[src/rtl/auto_range_fm_if.sv]
// Readout bus of the auto-ranging frequency meter: measured input, range controls and latched result.
// The meter drives the result side through the slave modport.
interface auto_range_fm_if #(
   parameter int DIGITS = 3,
   parameter int NRANGE = 3
);
   localparam int RW = (NRANGE > 1) ? $clog2(NRANGE) : 1;

   logic                  F_IN;
   logic                  AUTO;
   logic [RW-1:0]         RANGE_SET;
   logic [4*DIGITS-1:0]   Q;
   logic                  Q_OVF;
   logic [RW-1:0]         RANGE;
   logic                  DONE;

   modport master (
      output F_IN, AUTO, RANGE_SET,
      input  Q, Q_OVF, RANGE, DONE
   );

   modport slave (
      input  F_IN, AUTO, RANGE_SET,
      output Q, Q_OVF, RANGE, DONE
   );
endinterface

[src/rtl/auto_range_fm.sv]
// Auto-ranging BCD frequency meter: counts synchronised rising edges of F_IN over a
// decade-spaced gate window and publishes a latched result with overflow, range and DONE.
module auto_range_fm #(
   parameter int DIGITS      = 3,
   parameter int NRANGE      = 3,
   parameter int BASE_CYCLES = 10,
   parameter int RANGE_RESET = 0
) (
   input  logic           CLK,
   input  logic           nCLR,
   auto_range_fm_if.slave bus
);
   localparam int RW = (NRANGE > 1) ? $clog2(NRANGE) : 1;
   localparam int QW = 4 * DIGITS;

   function automatic logic [63:0] gate_len(input int unsigned r);
      logic [63:0] g;
      g = 64'(BASE_CYCLES);
      for (int unsigned i = 0; i < r; i++) g = g * 64'd10;
      return g;
   endfunction

   localparam logic [63:0]   MAXG   = gate_len(NRANGE - 1);
   localparam int            TW     = (MAXG > 64'd1) ? $clog2(MAXG) : 1;
   localparam logic [RW-1:0] RMAX   = RW'(NRANGE - 1);
   localparam logic [RW-1:0] RRESET = RW'(RANGE_RESET);
   localparam logic [QW-1:0] ALL9   = {DIGITS{4'd9}};

   typedef enum logic [1:0] {
      S_CLEAR,
      S_GATE,
      S_LATCH
   } state_t;

   function automatic logic [TW-1:0] gate_m1(input logic [RW-1:0] r);
      logic [TW-1:0] res;
      res = '0;
      for (int unsigned i = 0; i < NRANGE; i++)
         if (r == RW'(i)) res = TW'(gate_len(i) - 64'd1);
      return res;
   endfunction

   function automatic logic [RW-1:0] clamp_range(input logic [RW-1:0] r);
      return (r > RMAX) ? RMAX : r;
   endfunction

   // Caller guarantees the value is not all nines.
   function automatic logic [QW-1:0] bcd_inc(input logic [QW-1:0] v);
      logic [QW-1:0] r;
      logic          c;
      r = v;
      c = 1'b1;
      for (int unsigned i = 0; i < DIGITS; i++) begin
         if (c) begin
            if (r[4*i +: 4] == 4'd9) begin
               r[4*i +: 4] = 4'd0;
            end else begin
               r[4*i +: 4] = r[4*i +: 4] + 4'd1;
               c = 1'b0;
            end
         end
      end
      return r;
   endfunction

   state_t         state_q, state_d;
   logic           f_s1_q, f_s2_q, f_s3_q;
   logic           f_rise;
   logic [QW-1:0]  cnt_q, cnt_d;
   logic           ovf_q, ovf_d;
   logic [RW-1:0]  act_q, act_d;
   logic [RW-1:0]  next_q, next_d;
   logic           auto_q, auto_d;
   logic [TW-1:0]  tmr_q, tmr_d;
   logic [QW-1:0]  q_q, q_d;
   logic           qovf_q, qovf_d;
   logic [RW-1:0]  rng_q, rng_d;
   logic           done_q, done_d;

   assign f_rise = f_s2_q & ~f_s3_q;

   always_ff @(posedge CLK or negedge nCLR) begin
      if (!nCLR) begin
         f_s1_q  <= 1'b0;
         f_s2_q  <= 1'b0;
         f_s3_q  <= 1'b0;
      end else begin
         f_s1_q  <= bus.F_IN;
         f_s2_q  <= f_s1_q;
         f_s3_q  <= f_s2_q;
      end
   end

   always_ff @(posedge CLK or negedge nCLR) begin
      if (!nCLR) begin
         state_q <= S_CLEAR;
         cnt_q   <= '0;
         ovf_q   <= 1'b0;
         act_q   <= RRESET;
         next_q  <= RRESET;
         auto_q  <= 1'b0;
         tmr_q   <= '0;
         q_q     <= '0;
         qovf_q  <= 1'b0;
         rng_q   <= RRESET;
         done_q  <= 1'b0;
      end else begin
         state_q <= state_d;
         cnt_q   <= cnt_d;
         ovf_q   <= ovf_d;
         act_q   <= act_d;
         next_q  <= next_d;
         auto_q  <= auto_d;
         tmr_q   <= tmr_d;
         q_q     <= q_d;
         qovf_q  <= qovf_d;
         rng_q   <= rng_d;
         done_q  <= done_d;
      end
   end

   always_comb begin
      state_d = state_q;
      cnt_d   = cnt_q;
      ovf_d   = ovf_q;
      act_d   = act_q;
      next_d  = next_q;
      auto_d  = auto_q;
      tmr_d   = tmr_q;
      q_d     = q_q;
      qovf_d  = qovf_q;
      rng_d   = rng_q;
      done_d  = 1'b0;

      case (state_q)
         S_CLEAR: begin
            cnt_d   = '0;
            ovf_d   = 1'b0;
            auto_d  = bus.AUTO;
            act_d   = bus.AUTO ? next_q : clamp_range(bus.RANGE_SET);
            tmr_d   = gate_m1(act_d);
            state_d = S_GATE;
         end

         S_GATE: begin
            if (f_rise) begin
               if (cnt_q == ALL9) ovf_d = 1'b1;
               else               cnt_d = bcd_inc(cnt_q);
            end
            if (tmr_q == '0) state_d = S_LATCH;
            else             tmr_d   = tmr_q - TW'(1);
         end

         S_LATCH: begin
            q_d    = cnt_q;
            qovf_d = ovf_q;
            rng_d  = act_q;
            done_d = 1'b1;
            // A manual measurement seeds the auto sequence with its own range.
            if (!auto_q)
               next_d = act_q;
            else if (ovf_q && (act_q != '0))
               next_d = act_q - RW'(1);
            else if ((cnt_q[QW-1 -: 4] == 4'd0) && (act_q < RMAX))
               next_d = act_q + RW'(1);
            else
               next_d = act_q;
            state_d = S_CLEAR;
         end

         default: state_d = S_CLEAR;
      endcase
   end

   assign bus.Q     = q_q;
   assign bus.Q_OVF = qovf_q;
   assign bus.RANGE = rng_q;
   assign bus.DONE  = done_q;
endmodule

[src/flat_wrapper.sv]
// flat-port wrapper written by rule: the top's interface ports become plain ports
module auto_range_fm_flat 
#(
   parameter int DIGITS      = 3,
   parameter int NRANGE      = 3,
   parameter int BASE_CYCLES = 10,
   parameter int RANGE_RESET = 0
)
  (CLK, nCLR, bus_F_IN, bus_AUTO, bus_RANGE_SET, bus_Q, bus_Q_OVF, bus_RANGE, bus_DONE);
  auto_range_fm_if #(.DIGITS(DIGITS), .NRANGE(NRANGE)) bus_i ();
  input  logic CLK;
  input  logic nCLR;
  input wire logic [$bits(bus_i.F_IN)-1:0] bus_F_IN;
  input wire logic [$bits(bus_i.AUTO)-1:0] bus_AUTO;
  input wire logic [$bits(bus_i.RANGE_SET)-1:0] bus_RANGE_SET;
  output wire logic [$bits(bus_i.Q)-1:0] bus_Q;
  output wire logic [$bits(bus_i.Q_OVF)-1:0] bus_Q_OVF;
  output wire logic [$bits(bus_i.RANGE)-1:0] bus_RANGE;
  output wire logic [$bits(bus_i.DONE)-1:0] bus_DONE;
  assign bus_i.F_IN = bus_F_IN;
  assign bus_i.AUTO = bus_AUTO;
  assign bus_i.RANGE_SET = bus_RANGE_SET;
  assign bus_Q = bus_i.Q;
  assign bus_Q_OVF = bus_i.Q_OVF;
  assign bus_RANGE = bus_i.RANGE;
  assign bus_DONE = bus_i.DONE;
  auto_range_fm #(.DIGITS(DIGITS), .NRANGE(NRANGE), .BASE_CYCLES(BASE_CYCLES), .RANGE_RESET(RANGE_RESET)) u_core (.CLK(CLK), .nCLR(nCLR), .bus(bus_i));
endmodule
[config.mk]
export PLATFORM = ihp-sg13g2
export DESIGN_NAME = auto_range_fm_flat
export DESIGN_NICKNAME = d
export VERILOG_FILES = /design/src/rtl/auto_range_fm_if.sv /design/src/rtl/auto_range_fm.sv /design/src/flat_wrapper.sv
export SDC_FILE = /design/constraint.sdc
export NUM_CORES = 1
export LEC_CHECK = 0
export ABC_AREA = 1
export BUFFER_PORTS_ARGS = -buffer_cell sg13g2_buf_4
export CAP_MARGIN = 20
export CORE_MARGIN = 22
export CORE_UTILIZATION = 55
export CTS_CLUSTER_SIZE = 5
export DETAILED_ROUTE_END_ITERATION = 8
export PLACE_DENSITY = 0.77
export SYNTH_ARGS = -nofsm -noshare
export SYNTH_HDL_FRONTEND = slang
export SYNTH_SLANG_ARGS = --single-unit
export TNS_END_PERCENT = 1
[constraint.sdc]
create_clock -name CLK -period 1.74 [get_ports CLK]
set_clock_uncertainty 0.15 [all_clocks]
set_input_delay 0.087 -clock CLK [delete_from_list [all_inputs] [get_ports CLK]]
set_output_delay 0.087 -clock CLK [all_outputs]
set_load 0.05 [all_outputs]
==> run summary, run 1 <==
CTS max path bufs: 2
Clk network pwr share: 11.5%
Pwr per Cell Area: 802 nW/um^2
Metal2 Routed Length: 3710 microns
Htree depth: 3
First-pass GRT wire length: 11,100 microns
Clock Pin Slew Worst Setup and Hold Paths: 0.05 ns
P_int: 2.73 mW
Required time worst endpoint: 1.69 ns
Clk Latency, worst-skew pair: 0.23 ns
Gr ovfl total: 0
Top FF cell, synth: dfrbpq_1
Syn nets: 281
Global Route Usage Sum: 5.65%
WL/cell: 19.9 microns
Routed length on Metal3: 2790 microns
CTS Buf Count: 9
Synth area leaders: dfrbpq_1, nand2_1, nor2_1
Most common cell in the netlist: nand2_1
Antenna Diode Count: 0
Yosys warning count: 1
# Taps: 0
Status: completed
Setup TNS: 0 ns
Routed Antenna Nets: 0
Synth-to-Final Area Change: 15.4%
Worst Setup Start Kind: flip-flop
R2r setup slk: 0.15 ns
Final setup viols: 0
TritonCTS clock tree: done
Port Buf Inserts: 21
Layout cell share with drive strength beyond 1: 10.8%
Synth Instances: 275
Initial antenna violation count: 0
Max-fanout violation count: 0
Number of remaining DRC errors: 0
Hold Startpoint: bus_RANGE_SET[0]
Drt pass-1 iters: 4
Io pins: 22
Total of max-cap violations: 0
Vias: 1,942
Clock root buffer: buf_4
Largest net degree at the start of global routing: 9
Die area: 17,400 sq um
RR Startpoint: u_core.cnt_q[11]
Synth top cells by count: nand2_1, dfrbpq_1, inv_1
Row cnt: 23
Data arrival, critical path: 1.54 ns
Die Ht: 132 microns
Routed wire length: 6630 microns
Mapped cell area: 4240 sq um
P_sw: 1.20 mW
Vias in the first global route: 1,913
Sw frac: 30.5%
Min Tclk post-route: 1.59 ns
GP Congestion: 0.486
Clk sinks: 49
DRT iter0 DRCs: 95
Core region area: 7600 sq um
Fin crit share: 91.6%
Worst Tran Pin Value: 0.438 ns
Nets: 334
Max-slew violation count: 0
Crit end category: flip-flop
Synth Area per Inst: 15.4 sq um
Crit path from: u_core.cnt_q[11]
Hold Fails Final Rpt: 0
Initial Util: 55.9%
Crit-path max FO: 8
P_leak: 197 nW
Worst hold path type: primary input to flip-flop
Die Wd: 132 microns
Post-synthesis sequential area ratio: 56.6%
Fin util: 64.5%
Metal4 WL: 133 microns
Fillers: 382
Count of cell types in the netlist: 21
Share of the synthesized area in the top cell type: 56.6%
Final HPWL DP: 5170 microns
Register bit total from synthesis: 49
Logic pwr share: 31.6%
Drt via density: 5.83
RSZ-0062 raised after global routing: no
Synth area leader: dfrbpq_1
Max_slew headroom: 82.5%
Peak supply drop: 3880 uV
Crit Path Category: flip-flop to flip-flop
Power share of the sequential group: 56.9%
Fmax: 0.627 GHz
power groups by stage:
stage	Sequential [mW]	Clock, mW	Combinational [mW]
floorplan	2.41	0	0.688
global placement	2.25	0	1.21
detailed placement	2.26	0	1.24
CTS	2.24	0.469	1.25
global route	2.27	0.508	1.39
finish	2.23	0.451	1.24
worst paths after layout:
| kind | to | cells after the start |
|---|---|---|
| min in group asynchronous | u_core.f_s3_q | 2 |
| max in group asynchronous | u_core.bus.Q_OVF | 4 |
| min | u_core.act_q[0] | 5 |
| min reg2reg | u_core.f_s2_q | 0 |
| max reg2reg | u_core.cnt_q[8] | 9 |
| max | u_core.cnt_q[8] | 9 |
sequential cells by signal, indices dropped and copies added (netlist names):
| name | count |
|---|---|
| u_core.bus.Q | 12 |
| u_core.cnt_q | 12 |
| u_core.tmr_q | 10 |
| u_core.act_q | 2 |
| u_core.bus.RANGE | 2 |
| u_core.next_q | 2 |
| u_core.state_q | 2 |
| u_core.auto_q | 1 |
| u_core.bus.DONE | 1 |
| u_core.bus.Q_OVF | 1 |
| u_core.f_s1_q | 1 |
| u_core.f_s2_q | 1 |
| u_core.f_s3_q | 1 |
| u_core.ovf_q | 1 |
cell type report:
type	instances	area, sq um	share of cell area, %
clock buffer	9	131	2.67
clock inverter	7	38.1	0.778
inverter	39	212	4.33
multi-input combinational	182	1580	32.2
sequential	49	2400	49.0
timing repair buffer	47	537	11.0
metal layers:
| metal | share of wire (%) | track usage [%] | vias to the layer above |
|---|---|---|---|
| Metal5 | 0 | 0 | - |
| Metal4 | 2.0 | 0.0807 | 0 |
| Metal3 | 42 | 8.22 | 26 |
| Metal2 | 56 | 15.2 | 881 |
| Metal1 | - | - | 1035 |
through the flow:
step	setup slack (ns)	hold slack [ns]	power [mW]	area, sq um	cells
2_1_floorplan	0.295	-0.0308	3.10	4240	275
3_3_place_gp	0.216	0.0296	3.47	4680	314
3_5_place_dp	0.173	0.0294	3.50	4680	314
4_1_cts	0.151	0.0145	3.96	4900	333
5_1_grt	0.0164	0.0343	4.16	4900	333
6_report	0.146	0.0245	3.93	4900	333
repair_timing:
| action | CTS | global route |
|---|---|---|
| setup buffers | 0 | 0 |
| hold buffers | 3 | 0 |
| endpoints found under the hold margin | 4 | 0 |
| resized for setup | 0 | 0 |
logic make-up after synthesis:
logic type	share of synthesized area [%]
buf+inv	6.24
xor+xnor	1.71
flops	56.6
simple gates	24.2
mux	1.71
compound gates	9.62
critical path, cell delays in order, from the launching register on:
cell and delay, ns:
dfrbpq_1 0.20, inv_1 0.08, nor4_1 0.24, nand4_1 0.22, nand2_1 0.15, inv_1 0.10
nand2_1 0.05, buf_1 0.15, nand2_1 0.07, o21ai_1 0.05
cells in the final DEF, fill, tap and decap left out:
master	instances
nand2b_1	2
buf_1	22
and2_1	1
xnor2_1	4
nor2_2	2
mux2_1	4
nor4_1	3
dfrbpq_1	49
buf_8	1
nor3_2	1
nand2_2	2
nand2_1	51
inv_1	46
buf_4	30
nand4_1	3
nor3_1	5
a21oi_1	28
xor2_1	1
nand3_1	19
nor2b_1	1
nor2_1	38
dlygate4sd3_1	3
o21ai_1	17
No activity file was read; power rests on OpenSTA's default activity.
==> run 2: changes to the inputs <==
--- a/config.mk
+++ b/config.mk
@@ -10,6 +10,7 @@
 export CAP_MARGIN = 20
 export CORE_MARGIN = 22
 export CORE_UTILIZATION = 55
+export CTS_BUF_LIST = sg13g2_buf_8
 export CTS_CLUSTER_SIZE = 5
 export DETAILED_ROUTE_END_ITERATION = 8
 export PLACE_DENSITY = 0.77
==> run 2 against run 1 <==
  * Final cell count is the same
  * Routed wire length is essentially flat
  * First-iteration DRC count grew 18%
  * Die area is the same
  * Critical endpoint is now u_core.tmr_q[2]
==> run summary, run 2 (synthesis results as in run 1) <==
GP Congestion: 0.486
Fillers: 376
CTS max path bufs: 2
Nets: 334
R2R cell count: 8
Pwr per Cell Area: 835 nW/um^2
Routed Antenna Nets: 0
Drt pass-1 iters: 4
Final setup viols: 0
Metal4 WL: 143 microns
Most common cell after layout, fill and taps aside: nand2_1
Max_slew headroom: 82.3%
RSZ-0062 raised after global routing: no
CP Capture Point: u_core.tmr_q[2]
Peak supply drop: 6150 uV
Largest net degree at the start of global routing: 9
Port Buf Inserts: 21
Critical path's slowest cell: nand4_1
Post-CTS sizing: 0
Routed wire length: 6630 microns
Hold Fails Final Rpt: 0
CP most frequent cell: nand4_1
Total of max-cap violations: 0
Max-fanout violation count: 0
DRT iter0 DRCs: 112
Drt via density: 5.89
Fmax: 0.629 GHz
Fin crit share: 91.3%
Clock root buffer: buf_8
Total chip power: 4.16 mW
Core region area: 7600 sq um
Htree depth: 3
Top Layer Used: Metal4
R2r setup slk: 0.15 ns
Min Tclk post-route: 1.59 ns
Die Ht: 132 microns
Worst r2r dst: u_core.tmr_q[2]
Row cnt: 23
Routed length on Metal3: 2820 microns
Vias: 1,962
P_leak: 195 nW
Die area: 17,400 sq um
First-pass GRT wire length: 11,100 microns
Layout cell share with drive strength beyond 1: 10.8%
Worst Tran Pin Value: 0.443 ns
Crit-path max FO: 8
# Taps: 0
Io pins: 22
TritonCTS clock tree: done
Number of remaining DRC errors: 0
Final HPWL DP: 5170 microns
Status: completed
Clk sinks: 49
Data arrival, critical path: 1.49 ns
Largest stage delay, worst path: 0.24 ns
Most frequent cells in the layout: nand2_1, dfrbpq_1, inv_1
Worst Setup Start Kind: flip-flop
Gr ovfl total: 0
RR Startpoint: u_core.tmr_q[0]
CTS Buf Count: 9
Global Route Usage Sum: 5.64%
Metal2 Routed Length: 3670 microns
Antenna Diode Count: 0
Worst hold path type: flip-flop to flip-flop
Worst path cell trace: nor2_2 -> nand4_1 -> nor3_2 -> nand4_1 -> nand2_2 -> buf_1 -> nand3_1 -> nand2_1
Synth-to-Final Area Change: 17.3%
Clock Pin Slew Worst Setup and Hold Paths: 0.03 ns
Vias in the first global route: 1,922
Die Wd: 132 microns
Initial antenna violation count: 0
Clk Latency, worst-skew pair: 0.17 ns
Max-slew violation count: 0
Required time worst endpoint: 1.64 ns
Initial Util: 55.9%
WL/cell: 19.9 microns
Crit end category: flip-flop
Crit Path Category: flip-flop to flip-flop
Crit path from: u_core.tmr_q[0]
Setup TNS: 0 ns
-- run 2: cell types whose count changed in the layout (fill, tap and decap cells not counted) --
cell | before | now
buf_4 | 30 | 21
buf_8 | 1 | 10
-- run 2: through the flow --
| stage | util [%] | area (sq um) | cells | worst slack, ns | hold WS (ns) |
|---|---|---|---|---|---|
| 2_1_floorplan | - | 4240 | 275 | 0.295 | -0.0308 |
| 3_3_place_gp | 61.6 | 4680 | 314 | 0.216 | 0.0296 |
| 3_5_place_dp | 61.6 | 4680 | 314 | 0.173 | 0.0294 |
| 4_1_cts | 65.6 | 4980 | 333 | 0.157 | 0.0449 |
| 5_1_grt | 65.6 | 4980 | 333 | 0.0240 | 0.0504 |
| 6_report | 65.6 | 4980 | 333 | 0.151 | 0.0440 |
-- run 2: worst min-delay path by stage --
stage / start / end / slack (ns) / cells after the start
after global routing: u_core.f_s1_q / u_core.f_s2_q / 0.05 / 0
final: u_core.f_s1_q / u_core.f_s2_q / 0.04 / 0
after CTS: u_core.f_s1_q / u_core.f_s2_q / 0.04 / 0
after floorplan: bus_F_IN / u_core.f_s1_q / -0.03 / 0
after detailed placement: bus_F_IN / u_core.f_s1_q / 0.03 / 1
after global placement: bus_F_IN / u_core.f_s1_q / 0.03 / 1
-- run 2: per-layer routing --
metal   vias up  GRT usage, %
Metal3       28          8.18
Metal2      897          15.2
Metal1     1037             -
Metal5        -             0
Metal4        0        0.0807
-- run 2: critical path, delay by kind of cell, from the launching register on --
kind / cells / cell delay (ns)
and+or+nand+nor: 7 / 0.95
buffers and inverters: 1 / 0.17
DFF: 1 / 0.20
-- run 2: repair_timing --
item | in CTS | in global routing
hold buffers | 3 | 0
setup buffers | 0 | 0
endpoints found under the hold margin | 4 | 0
-- run 2: cell type report --
cell class / instances / area (sq um) / share of cell area, %
Sequential cell: 49 / 2400 / 48.2
Multi-Input combinational cell: 182 / 1580 / 31.7
Timing Repair Buffer: 47 / 537 / 10.8
Clock buffer: 9 / 212 / 4.26
Clock inverter: 7 / 38.1 / 0.765
Inverter: 39 / 212 / 4.26
-- run 2: power breakdown --
part	switching (mW)	internal, mW
Clock	0.282	0.392
Combinational	0.788	0.454
Sequential	0.163	2.08
Total	1.23	2.93
==> run 3: changes to the inputs <==
--- a/config.mk
+++ b/config.mk
@@ -13,6 +13,7 @@
 export CTS_BUF_LIST = sg13g2_buf_8
 export CTS_CLUSTER_SIZE = 5
 export DETAILED_ROUTE_END_ITERATION = 8
+export MAX_ROUTING_LAYER = Metal4
 export PLACE_DENSITY = 0.77
 export SYNTH_ARGS = -nofsm -noshare
 export SYNTH_HDL_FRONTEND = slang
==> run 3 against run 2 <==
  * Total power about the same
  * Hold slack is essentially flat
  * Final cell count unchanged
  * Die area unchanged
  * Core utilization did not move
  * Maximum frequency rose by 0.52%
  * Routed wire length grew 0.42%
  * Highest routed layer unchanged
  * Largest cell class unchanged
  * Sequential power hardly changed
  * Combinational power is essentially flat
  * Design area is the same
  * Via count grew 0.41%
  * Critical path depth rose by 1
==> run summary, run 3 (synthesis results as in run 1) <==
Global Route Usage Sum: 7.86%
Crit Path Category: flip-flop to flip-flop
Crit-path max FO: 8
Sw frac: 29.7%
Clk Latency, worst-skew pair: 0.17 ns
Antenna Diode Count: 0
Setup TNS: 0 ns
Drt pass-1 iters: 4
TritonCTS clock tree: done
P_sw: 1.23 mW
Fin crit share: 90.9%
# Taps: 0
Hold Fails Final Rpt: 0
Most common cell after layout, fill and taps aside: nand2_1
Gr ovfl total: 0
Layout cell share with drive strength beyond 1: 10.8%
CTS Buf Count: 9
Most frequent cells in the layout: nand2_1, dfrbpq_1, inv_1
Row cnt: 23
GP Congestion: 0.598
Die Wd: 132 microns
Clock Pin Slew Worst Setup and Hold Paths: 0.03 ns
Min Tclk post-route: 1.58 ns
Clk network pwr share: 16.3%
Fin util: 65.6%
Worst hold slack: 0.0439 ns
Vias in the first global route: 1,948
Die Ht: 132 microns
Routed wire length: 6660 microns
Initial antenna violation count: 0
Clock root buffer: buf_8
Final setup viols: 0
Final HPWL DP: 5170 microns
Initial Util: 55.9%
Nets: 334
Total of max-cap violations: 0
DRT iter0 DRCs: 99
FF/Latch Area: 2400 sq um
Required time worst endpoint: 1.63 ns
Core region area: 7600 sq um
Crit end category: flip-flop
Metal2 Routed Length: 3710 microns
Number of remaining DRC errors: 0
P_int: 2.93 mW
Io pins: 22
Metal4 WL: 131 microns
Multi-input logic area: 1580 sq um
Post-CTS sizing: 0
CTS max path bufs: 2
R2r setup slk: 0.16 ns
Status: completed
Routed Antenna Nets: 0
RSZ-0062 raised after global routing: no
P_leak: 195 nW
Total chip power: 4.16 mW
Drt via density: 5.92
Logic pwr share: 29.9%
Routed length on Metal3: 2810 microns
Synth-to-Final Area Change: 17.3%
Fmax: 0.632 GHz
Die area: 17,400 sq um
Pwr per Cell Area: 836 nW/um^2
First-pass GRT wire length: 11,200 microns
Max-fanout violation count: 0
Peak supply drop: 6160 uV
Worst hold path type: flip-flop to flip-flop
Max-slew violation count: 0
WL/cell: 20.0 microns
Port Buf Inserts: 21
Vias: 1,970
Data arrival, critical path: 1.47 ns
Max_slew headroom: 82.5%
Clk sinks: 49
Largest net degree at the start of global routing: 9
Fillers: 376
Worst Tran Pin Value: 0.439 ns
Power share of the sequential group: 53.9%
Htree depth: 3
Worst Setup Start Kind: flip-flop
run 3: cell type report:
type | count | share of cell area, %
inverters | 39 | 4.26
flip-flops and latches | 49 | 48.2
clock inverters | 7 | 0.765
repair buffers | 47 | 10.8
clock buffers | 9 | 4.26
multi-input cells | 182 | 31.7
run 3: repair_timing:
item / in CTS / in global routing
hold buffers: 3 / 0
setup buffers: 0 / 0
endpoints found under the hold margin: 4 / 0
run 3: per-stage QoR:
stage                     worst slack, ns  cells  area (sq um)
after floorplan                     0.295    275          4240
after global placement              0.216    314          4680
after detailed placement            0.173    314          4680
after CTS                           0.157    333          4980
after global routing               0.0240    333          4980
final                               0.159    333          4980
run 3: layer usage:
| metal | part of all wire, % | track usage, % | up-vias |
|---|---|---|---|
| Metal1 | - | - | 1037 |
| Metal2 | 56 | 15.2 | 901 |
| Metal3 | 42 | 8.18 | 32 |
| Metal4 | 2.0 | 0.0807 | 0 |
| Metal5 | 0 | - | - |
run 3: critical path, stage by stage, from the launching register on:
cell and delay, ns:
dfrbpq_1 0.19, inv_1 0.08, nor4_1 0.23, nand4_1 0.22
nand2_1 0.15, inv_1 0.10, nand2_1 0.05, buf_1 0.15
nand2_1 0.07, o21ai_1 0.05
run 3: worst paths after layout:
| check | startpoint | end | cells past startpoint |
|---|---|---|---|
| max in group asynchronous | nCLR | u_core.bus.Q_OVF | 4 |
| min reg2reg | u_core.f_s1_q | u_core.f_s2_q | 0 |
| max | u_core.cnt_q[11] | u_core.cnt_q[8] | 9 |
| max reg2reg | u_core.cnt_q[11] | u_core.cnt_q[8] | 9 |
| min in group asynchronous | nCLR | u_core.f_s3_q | 2 |
| min | u_core.f_s1_q | u_core.f_s2_q | 0 |
run 3: power groups by stage:
stage               sequential (mW)  clock [mW]  combinational (mW)
finish                         2.24       0.677                1.24
global route                   2.28       0.732                1.39
CTS                            2.24       0.692                1.25
detailed placement             2.26           0                1.24
global placement               2.25           0                1.21
floorplan                      2.41           0               0.688
